[config.mk]
export PLATFORM = ihp-sg13g2
export DESIGN_NAME = flag_branch_unit
export DESIGN_NICKNAME = d
export VERILOG_FILES = /design/src/rtl/flag_branch_unit_pkg.sv /design/src/rtl/flag_branch_unit_cond_decode.sv /design/src/rtl/flag_branch_unit.sv
export SDC_FILE = /design/constraint.sdc
export NUM_CORES = 1
export LEC_CHECK = 0
export BUFFER_PORTS_ARGS = -buffer_cell sg13g2_buf_2
export CAP_MARGIN = 0
export CORE_MARGIN = 20
export CORE_UTILIZATION = 35
export DETAILED_ROUTE_END_ITERATION = 8
export PLACE_DENSITY = 0.51
export REMOVE_ABC_BUFFERS = 1
export SYNTH_ARGS = -nofsm -noshare
export SYNTH_HDL_FRONTEND = slang
export SYNTH_SLANG_ARGS = --single-unit
[constraint.sdc]
create_clock -name clk -period 2.2 [get_ports clk]
set_clock_uncertainty 0.05 [all_clocks]
set_input_delay 0.11 -clock clk [delete_from_list [all_inputs] [get_ports clk]]
set_output_delay 0.11 -clock clk [all_outputs]
set_load 0.02 [all_outputs]
[src/rtl/flag_branch_unit_pkg.sv]
// Shared definitions for the branch-resolution slice: condition codes,
// FLAGS bit positions and the resolver FSM state encoding.
package flag_branch_unit_pkg;

  // Condition codes carried on req_cond
  localparam logic [3:0] COND_EQ = 4'h0;
  localparam logic [3:0] COND_NE = 4'h1;
  localparam logic [3:0] COND_CS = 4'h2;
  localparam logic [3:0] COND_CC = 4'h3;
  localparam logic [3:0] COND_MI = 4'h4;
  localparam logic [3:0] COND_PL = 4'h5;
  localparam logic [3:0] COND_VS = 4'h6;
  localparam logic [3:0] COND_VC = 4'h7;
  localparam logic [3:0] COND_HI = 4'h8;
  localparam logic [3:0] COND_LS = 4'h9;
  localparam logic [3:0] COND_GE = 4'hA;
  localparam logic [3:0] COND_LT = 4'hB;
  localparam logic [3:0] COND_GT = 4'hC;
  localparam logic [3:0] COND_LE = 4'hD;
  localparam logic [3:0] COND_AL = 4'hE;
  localparam logic [3:0] COND_NV = 4'hF;

  // Bit positions inside the 4-bit FLAGS register
  localparam int unsigned FLG_N = 3;
  localparam int unsigned FLG_Z = 2;
  localparam int unsigned FLG_C = 1;
  localparam int unsigned FLG_V = 0;

  typedef enum logic [1:0] {
    ST_IDLE       = 2'd0,
    ST_WAIT_FLAGS = 2'd1,
    ST_EVAL       = 2'd2,
    ST_UPDATE     = 2'd3
  } state_e;

endpackage

[src/rtl/flag_branch_unit_cond_decode.sv]
// Combinational condition-code evaluator.
// Ports: flags[3:0] (N,Z,C,V), cond[3:0] condition code, cond_true result.
module flag_branch_unit_cond_decode
  import flag_branch_unit_pkg::*;
(
  input  logic [3:0] flags,
  input  logic [3:0] cond,
  output logic       cond_true
);

  logic n, z, c, v;

  assign n = flags[FLG_N];
  assign z = flags[FLG_Z];
  assign c = flags[FLG_C];
  assign v = flags[FLG_V];

  always_comb begin
    cond_true = 1'b0;
    case (cond)
      COND_EQ: cond_true = z;
      COND_NE: cond_true = !z;
      COND_CS: cond_true = c;
      COND_CC: cond_true = !c;
      COND_MI: cond_true = n;
      COND_PL: cond_true = !n;
      COND_VS: cond_true = v;
      COND_VC: cond_true = !v;
      COND_HI: cond_true = c && !z;
      COND_LS: cond_true = !c || z;
      COND_GE: cond_true = (n == v);
      COND_LT: cond_true = (n != v);
      COND_GT: cond_true = !z && (n == v);
      COND_LE: cond_true = z || (n != v);
      COND_AL: cond_true = 1'b1;
      COND_NV: cond_true = 1'b0;
      default: cond_true = 1'b0;
    endcase
  end

endmodule

[src/rtl/flag_branch_unit.sv]
// Conditional-branch resolver: accepts a branch request, waits for in-flight
// flag writers to drain, samples FLAGS once, and issues a one-cycle PC load
// with the target or fall-through address. Keeps saturating statistics.
// Ports: clk/rst_b; flags, flags_busy from the ALU; req_* handshake from
// control; pc_ld/pc_next/taken to the PC; stat_clr, cnt_total, cnt_taken.
module flag_branch_unit
  import flag_branch_unit_pkg::*;
#(
  parameter int unsigned AW     = 16,
  parameter int unsigned CW     = 16,
  parameter int unsigned PC_INC = 1
) (
  input  logic          clk,
  input  logic          rst_b,
  input  logic [3:0]    flags,
  input  logic          flags_busy,
  input  logic          req_valid,
  output logic          req_ready,
  input  logic [3:0]    req_cond,
  input  logic [AW-1:0] req_target,
  input  logic [AW-1:0] req_pc,
  output logic          pc_ld,
  output logic [AW-1:0] pc_next,
  output logic          taken,
  input  logic          stat_clr,
  output logic [CW-1:0] cnt_total,
  output logic [CW-1:0] cnt_taken
);

  localparam logic [CW-1:0] CNT_MAX = '1;

  state_e        state;
  logic [3:0]    cond_q;
  logic [3:0]    flag_q;
  logic [AW-1:0] target_q;
  logic [AW-1:0] pc_q;
  logic [3:0]    dec_flags;
  logic          cond_true;

  // Live FLAGS are looked at only in EVAL; afterwards the latched copy is used
  // so later flag writes cannot disturb the outcome.
  assign dec_flags = (state == ST_EVAL) ? flags : flag_q;

  flag_branch_unit_cond_decode u_cond_decode (
    .flags     (dec_flags),
    .cond      (cond_q),
    .cond_true (cond_true)
  );

  // Resolver FSM, registered outputs and statistics counters
  always_ff @(posedge clk or negedge rst_b) begin
    if (!rst_b) begin
      state     <= ST_IDLE;
      req_ready <= 1'b1;
      pc_ld     <= 1'b0;
      pc_next   <= '0;
      taken     <= 1'b0;
      cond_q    <= '0;
      flag_q    <= '0;
      target_q  <= '0;
      pc_q      <= '0;
      cnt_total <= '0;
      cnt_taken <= '0;
    end else begin
      pc_ld <= 1'b0;
      case (state)
        ST_IDLE: begin
          if (req_valid) begin
            cond_q    <= req_cond;
            target_q  <= req_target;
            pc_q      <= req_pc;
            req_ready <= 1'b0;
            state     <= flags_busy ? ST_WAIT_FLAGS : ST_EVAL;
          end
        end
        ST_WAIT_FLAGS: begin
          if (!flags_busy) state <= ST_EVAL;
        end
        ST_EVAL: begin
          // Outcome is registered here so it is presented alongside pc_ld
          flag_q  <= flags;
          taken   <= cond_true;
          pc_next <= cond_true ? target_q : pc_q + AW'(PC_INC);
          pc_ld   <= 1'b1;
          state   <= ST_UPDATE;
        end
        ST_UPDATE: begin
          req_ready <= 1'b1;
          state     <= ST_IDLE;
        end
        default: begin
          req_ready <= 1'b1;
          state     <= ST_IDLE;
        end
      endcase

      // Clear takes priority over a coincident update
      if (stat_clr) begin
        cnt_total <= '0;
        cnt_taken <= '0;
      end else if (state == ST_UPDATE) begin
        if (cnt_total != CNT_MAX) cnt_total <= cnt_total + CW'(1);
        if (cond_true && (cnt_taken != CNT_MAX)) cnt_taken <= cnt_taken + CW'(1);
      end
    end
  end

endmodule

==> results by group, run 1 <==
Clock network
  • Post-CTS setup buffers: 0
  • Clock Tree Buf Depth: 2
  • Htree depth: 4
  • CTS clock-pin slew for the worst setup and hold paths: roughly 30 ps
  • Resize count post-CTS: 0
  • Root Driver: buf_8
  • Sink Count: 93
  • Hold_buf cts: 41
  • Latest clock arrival within the worst-skew pair: 300 ps
  • Total CTS buffers: 17
  • CTS tree: built

STA
  • Min Tclk post-route: just over 2000 ps
  • RSZ-0062 raised after global routing: no
  • Slew @ Worst Pin: just under 800 ps
  • Slew Limit Fails: 0
  • Max-fanout violation count: 1
  • Period Utilization, post-route: 92.5%
  • Fmax: about 0.5 GHz
  • Hold WS: a little under 30 ps
  • Slew HR: 69.0%
  • TNS Setup: 0 ps
  • Setup Viol. Count Final: 0
  • Hold Violations, Final: 0

Detailed routing
  • Drt first-iter violations: 154
  • First drt pass iteration count: 4
  • DRC viols: 0
  • Drt wl/cell: 27.4 um
  • Vias per inst: around 5.8
  • Vias after detailed routing: about 3,600
  • Post-route ant nets: 0
  • WL final: 16.9 mm

Worst setup path
  • R2R depth: 10
  • Worst r2r dst: cnt_taken[15]$_DFFE_PN0P_
  • FF-to-FF setup slack: 160 ps
  • CP cell instances: nand2b_1 > buf_2 > mux4_1 > nand2_1 > a221oi_1 > nor3_2 > buf_1 > buf_1 > or4_1 > a21oi_1
  • Cell family with most CP delay: simple AND/OR/NAND/NOR gates
  • Critical Setup Path Class: register to register
  • Critical path fanouts, max: 8
  • Worst path max stage delay: approximately 270 ps
  • Worst Path Arrival: between 2000 and 2500 ps
  • Worst Setup Start Kind: register
  • Slowest cell on crit path: nand2b_1
  • Crit path buf inv count: 3
  • Top cell by count, worst path: buf_1
  • WP data required: 2320 ps
  • Crit end category: register
  • R2r startpoint: state[0]$_DFFE_PN0P_

Global routing
  • GR peak layer: Metal2
  • Gr usage total: under 10%
  • Metal3 Use GR: between 10% and 20%
  • First-pass GRT wire length: between 20 and 30 mm
  • Grt ovf: 0
  • Largest net degree at the start of global routing: 17
  • Metal4 Usage GRT: 0%
  • Antenna violations before repair: 0
  • Metal2 usage in global routing: 13.8%
  • Vias in the first global route: about 4,000

Status
  • Status: complete, but fails checks
  • Violated checks: max-fanout violations

Cells and area
  • Diodes inserted: 0
  • Leading cell type in the layout, fill and taps excluded: buf_2
  • Fin cells: 617
  • Share of cells above drive strength 1: 20.1%
  • NumNets Final: between 600 and 700
  • Commonest non-fill, non-tap cells in the layout: 101 x buf_2, 93 x dfrbpq_1, 67 x mux2_1, 41 x dlygate4sd3_1, 39 x buf_1
  • Finished Cell Area: 0.0110 mm^2
  • Layout area overhead: 27.4%

Power and ir drop
  • Clk pwr share: 22.0%
  • Sw frac: approximately a quarter
  • Logic pwr share: 31.2%
  • PD cells: roughly 660 mW/mm^2
  • Leakage: roughly 870 nW
  • Internal Pwr Total: 5.44 mW
  • VDD IR max: between 7 and 8 mV
  • Flop pwr share: 46.7%
  • P_sw: roughly 1.8 mW

Yosys
  • Largest family of logic cells by synthesized area: multiplexers
  • Syn Area/Cell: 19.6 um^2
  • Yosys warns: 1
  • XOR/XNOR share of the synthesized area: 4.69%
  • Syn Std Cell Area: 0.00866 mm^2
  • Register area share after synthesis: 52.6%
  • Cells after Synth: 443
  • Multiplexer area fraction after synthesis: 16.2%
  • Compound-Gate Fraction of Synth Area: under 10%
  • Synth unique cells: 33
  • Flops & latches, synth: between 90 and 100
  • Post-synthesis simple-gate area fraction: 15.9%

Floorplan
  • Die width: 197 um
  • Die ar.: 0.0389 mm^2
  • Die Ht: 197 um
  • I/O Pins: 96
  • Rows: 40
  • Initial Util: 36.5%
  • Core Area: 0.0237 mm^2
  • N_taps: 0

Placed design
  • DP HPWL: 13.2 mm
  • # placed instances: 556
  • PortBufs: 95
  • Placer congestion estimate: 0.530
  • Placed Instance Area: 0.00960 mm^2

Min path
  • Hold WC Path Type: primary input to register
  • Hold_sp: stat_clr
  • Hold path endpoint: cnt_taken[3]$_DFFE_PN0P_
  • Hold depth: 3

Run
  • Maximum capacitance violations: 0
[final cells by class]
type	instances	area, um^2
repair buffers	182	1880
flip-flops and latches	93	4560
fillers	1386	12700
multi-input cells	297	3690
inverters	25	138
clock inverters	3	16.3
clock buffers	17	749
[metal layers]
layer / up-vias / part of all wire [%] / wire length, um
Metal5: - / 0 / 0
Metal4: 0 / 0.60 / 101
Metal3: 17 / 49 / 8330
Metal2: 1625 / 50 / 8490
Metal1: 1963 / - / -
[worst max-delay path by stage]
stage | start | end | slack (ps) | depth (start not counted)
floorplan | state[0]$_DFFE_PN0P_ | cond_q[0]$_DFFE_PN0P_ | -350 | 2
global placement | state[0]$_DFFE_PN0P_ | cnt_taken[15]$_DFFE_PN0P_ | 230 | 10
detailed placement | state[0]$_DFFE_PN0P_ | cnt_taken[15]$_DFFE_PN0P_ | 210 | 10
CTS | state[0]$_DFFE_PN0P_ | cnt_taken[15]$_DFFE_PN0P_ | 200 | 10
global route | state[0]$_DFFE_PN0P_ | cnt_taken[15]$_DFFE_PN0P_ | 50 | 10
finish | state[0]$_DFFE_PN0P_ | cnt_taken[15]$_DFFE_PN0P_ | 160 | 10
[Yosys cell counts]
cell	count	share of area, %
dfrbpq_1	93	53
inv_2	1	0.084
a221oi_1	1	0.17
a21oi_1	20	2.1
or4_1	3	0.50
o21ai_1	25	2.6
and3_1	5	0.73
a21o_1	5	0.73
nand3b_1	4	0.59
a22oi_1	1	0.13
or2_1	4	0.42
and4_1	5	0.84
and2_1	5	0.52
inv_1	24	1.5
nor4_1	2	0.25
nand2_1	31	2.6
buf_4	1	0.17
nand4_1	15	1.9
xor2_1	11	1.8
xnor2_1	17	2.8
buf_8	4	1.1
nor2b_1	9	0.94
mux2_1	67	14
nand3_1	18	1.9
buf_2	2	0.21
nor3_2	2	0.38
or3_1	6	0.88
nand2b_1	1	0.10
buf_1	21	1.8
mux4_1	5	2.2
nor4_2	2	0.50
nor3_1	6	0.63
nor2_1	27	2.3
[through the flow]
| stage | utilization, % | worst slack, ps | total power [mW] |
|---|---|---|---|
| floorplan | - | -349 | 5.00 |
| global placement | 40.4 | 229 | 5.66 |
| detailed placement | 40.4 | 208 | 5.68 |
| CTS | 46.5 | 197 | 7.36 |
| global route | 46.5 | 45.4 | 7.66 |
| finish | 46.5 | 164 | 7.27 |
[kinds of logic after synthesis]
family | count (synthesis)
AOI/OAI and AO/OA | 52
xor gates and xnor gates | 28
buffers and inverters | 53
DFF | 93
muxes | 72
and+or+nand+nor | 145
[registers in the layout, summed over array words and instances (netlist names)]
register / count
req_ready: 1
cnt_total: 16
pc_next: 16
pc_ld: 1
state: 2
cond_q: 4
flag_q: 4
taken: 1
pc_q: 16
target_q: 16
cnt_taken: 16
[tightest hold or removal path, delay by kind of cell]
kind	cells	cell delay, ps
multiplexers	1	100
buffers and inverters	1	90
AND/OR/NAND/NOR	1	40
[power groups by stage]
stage	Clock, mW	Combinational (mW)	Sequential (mW)
floorplan	0	1.56	3.44
global placement	0	2.22	3.44
detailed placement	0	2.25	3.43
CTS	1.64	2.30	3.42
global route	1.71	2.49	3.47
finish	1.60	2.27	3.40
No activity file was read; power rests on OpenSTA's default activity.
==> run 2, diff against run 1 <==
--- a/config.mk
+++ b/config.mk
@@ -10,7 +10,7 @@
 export CORE_MARGIN = 20
 export CORE_UTILIZATION = 35
 export DETAILED_ROUTE_END_ITERATION = 8
-export PLACE_DENSITY = 0.51
+export PLACE_DENSITY = 0.53
 export REMOVE_ABC_BUFFERS = 1
 export SYNTH_ARGS = -nofsm -noshare
 export SYNTH_HDL_FRONTEND = slang
==> constraint.sdc (replaced) <==
create_clock -name clk -period 1.65 [get_ports clk]
set_clock_uncertainty 0.05 [all_clocks]
set_input_delay 0.0825 -clock clk [delete_from_list [all_inputs] [get_ports clk]]
set_output_delay 0.0825 -clock clk [all_outputs]
set_load 0.02 [all_outputs]
==> run 2 against run 1 <==
  * The flow finishes with violations (max-fanout violations, negative setup slack)
  * Worst hold slack better by 9.7 ps
  * Global-route usage up 0.28 points
  * Core utilization up 2.2 points
  * Largest cell class unchanged
  * Power up 46%
  * Critical path depth unchanged
  * Clock power up 34%
  * Wire length up 6.3%
  * Flip-flop and latch count unchanged
  * Sequential share of layout area down 1.9 points
==> results by group, run 2 (synthesis gave the netlist of run 1 again) <==
Detailed routing
  • Drt wl/cell: 27.5 um (+0.39%)
  • Vias after detailed routing: 3,783 (+4.9%)
  • Drt first-iter violations: 188 (+22%)
  • DRC viols: 0 (unchanged)
  • Vias per inst: 5.79 (-0.85%)
  • First drt pass iteration count: 4 (unchanged)
  • Post-route ant nets: 0 (unchanged)
  • Wl on Metal2: 9.16 mm (+7.9%)
  • Metal3 wire length: 8.63 mm (+3.6%)
  • WL final: 18.0 mm (+6.3%)
  • WL Metal4: 190 um (+88%)

Power and ir drop
  • P_sw: 2.66 mW (+45%)
  • Sw frac: 25.1% (-0.16 points)
  • PD cells: 916 mW/mm^2 (+39%)
  • VDD IR max: 10.7 mV (+44%)
  • Total design power: 10.6 mW (+46%)
  • Leakage: 849 nW (-2.7%)
  • Logic pwr share: 37.3% (+6.1 points)
  • Internal Pwr Total: 7.93 mW (+46%)
  • Clk pwr share: 20.2% (-1.8 points)
  • Flop pwr share: 42.6% (-4.1 points)

Cells and area
  • Leading cell type in the layout, fill and taps excluded: buf_2
  • Final Util: 48.7% (+2.2 points)
  • NumNets Final: 697 (+5.4%)
  • Diodes inserted: 0 (unchanged)
  • Commonest non-fill, non-tap cells in the layout: 105 x buf_2, 93 x dfrbpq_1, 66 x mux2_1, 57 x buf_1, 44 x dlygate4sd3_1
  • Layout area overhead: 33.5%
  • Share of cells above drive strength 1: 22.5% (+2.4 points)

Floorplan
  • N_taps: 0 (unchanged)
  • Core Area: 0.0237 mm^2 (unchanged)
  • Die Ht: 197 um (unchanged)
  • I/O Pins: 96 (unchanged)
  • Rows: 40 (unchanged)
  • Die ar.: 0.0389 mm^2 (unchanged)
  • Die width: 197 um (unchanged)
  • Initial Util: 36.5% (unchanged)

Worst setup path
  • WP data required: 1780 ps (-540 ps)
  • Crit path buf inv count: 3 (unchanged)
  • Slowest cell on crit path: mux4_1
  • Worst Setup Start Kind: register
  • Worst path max stage delay: 220 ps (-50 ps)
  • CP cell instances: nand2b_2 > buf_8 > mux4_1 > mux2_1 > a21o_1 > nor3_2 > buf_2 > buf_8 > mux2_1 > mux2_1
  • Cell family with most CP delay: multiplexers
  • Top cell by count, worst path: mux2_1
  • Critical path fanouts, max: 7 (-1)
  • Worst Path Arrival: 1800 ps (-360 ps)
  • Crit end category: register
  • Critical Setup Path Class: register to register

STA
  • Fmax: 0.599 GHz (+22%)
  • Hold Violations, Final: 0 (unchanged)
  • Min Tclk post-route: 1670 ps (-366 ps)
  • Setup Viol. Count Final: 7 (+7)
  • Final WS setup: -19.7 ps (-184 ps)
  • RSZ-0062 raised after global routing: yes
  • Period Utilization, post-route: 101% (+8.7 points)
  • Max-fanout violation count: 1 (unchanged)
  • Slew @ Worst Pin: 310 ps (-467 ps)
  • Slew Limit Fails: 0 (unchanged)
  • Slew HR: 87.7% (+19 points)

Global routing
  • Largest net degree at the start of global routing: 17 (unchanged)
  • GR peak layer: Metal2
  • Metal2 usage in global routing: 14.7% (+0.95 points)
  • First-pass GRT wire length: 27.9 mm (+5.8%)
  • Antenna violations before repair: 0 (unchanged)
  • Grt ovf: 0 (unchanged)
  • Metal3 Use GR: 10.9% (+0.27 points)
  • Metal4 Usage GRT: 0% (unchanged)
  • Gr usage total: 6.30% (+0.28 points)
  • Vias in the first global route: 4,061 (+2.0%)

Clock network
  • Clock Tree Buf Depth: 2 (unchanged)
  • Total CTS buffers: 17 (unchanged)
  • Sink Count: 93 (unchanged)
  • CTS clock-pin slew for the worst setup and hold paths: 30 ps (about the same)
  • Htree depth: 4 (unchanged)
  • Root Driver: buf_8
  • CTS tree: built
  • Latest clock arrival within the worst-skew pair: 300 ps (about the same)

Status
  • Status: complete, but fails checks
  • Violated checks: max-fanout violations, negative setup slack

Placed design
  • DP HPWL: 13.8 mm (+4.7%)
  • Placer congestion estimate: 0.543 (+2.5%)
  • PortBufs: 95 (unchanged)

Run
  • Maximum capacitance violations: 0 (unchanged)

Min path
  • Hold WC Path Type: primary input to register
[run 2: cell types whose count changed in the layout (fill, tap and decap cells not counted), moves of 3 or more]
cell | previous run | this run
buf_1 | 39 | 57
a21oi_2 | 0 | 3
buf_2 | 101 | 105
buf_8 | 1 | 10
dlygate4sd3_1 | 41 | 44
a21oi_1 | 20 | 17
[run 2: metal layers]
metal | part of all wire [%] | vias to the layer above
Metal3 | 48 | 44
Metal2 | 51 | 1706
Metal5 | 0 | -
Metal1 | - | 2033
Metal4 | 1.1 | 0
[run 2: area by class of cell]
type	count	area, um^2
clock inverter	3	16.3
multi-input combinational	297	3730
inverter	25	138
clock buffer	17	749
sequential	93	4560
timing repair buffer	218	2370
fill	1352	12200
[run 2: repair_timing]
item                                    4_1_cts  5_1_grt
setup buffers                                 7        5
pin swaps                                     9       10
gates cloned                                  0        0
endpoints found under the hold margin        48        0
gates resized for setup                      10        9
endpoints found under the setup margin       25       33
hold buffers                                 44        0
[run 2: final timing paths]
kind,from,cells after the start,slack (ps),end
worst min register to register,pc_next[9]$_DFFE_PN0P_,2,230,pc_next[9]$_DFFE_PN0P_
worst min-delay path,flags[2],4,40,flag_q[2]$_DFF_PN0_
max in group asynchronous,rst_b,5,760,pc_next[13]$_DFFE_PN0P_
min in group asynchronous,rst_b,2,330,pc_q[7]$_DFFE_PN0P_
worst max-delay path,state[0]$_DFFE_PN0P_,10,-20,pc_next[14]$_DFFE_PN0P_
worst max register to register,state[0]$_DFFE_PN0P_,10,-20,pc_next[14]$_DFFE_PN0P_
[run 2: power groups by stage]
| stage | Combinational [mW] | Sequential [mW] | Clock, mW |
|---|---|---|---|
| floorplan | 2.04 | 4.58 | 0 |
| global placement | 3.35 | 4.53 | 0 |
| detailed placement | 3.41 | 4.54 | 0 |
| CTS | 3.81 | 4.51 | 2.19 |
| global route | 4.27 | 4.58 | 2.26 |
| finish | 3.95 | 4.51 | 2.14 |
[run 2: tightest hold or removal path, cell delays in order]
cell and delay, ps:
buf_2 70, inv_1 30, mux2_2 130, inv_2 40
[run 2: stage by stage]
step	cell area (um^2)	hold slack (ps)	worst slack [ps]	TNS, ps	cells
floorplan	8380	85.2	-899	-57620	415
global placement	9870	196	-42.9	-453	578
detailed placement	9870	202	-97.9	-1210	578
CTS	11500	41.2	-83.9	-1080	649
global route	11600	40.6	-115	-2360	653
finish	11600	39.2	-19.7	-100	653
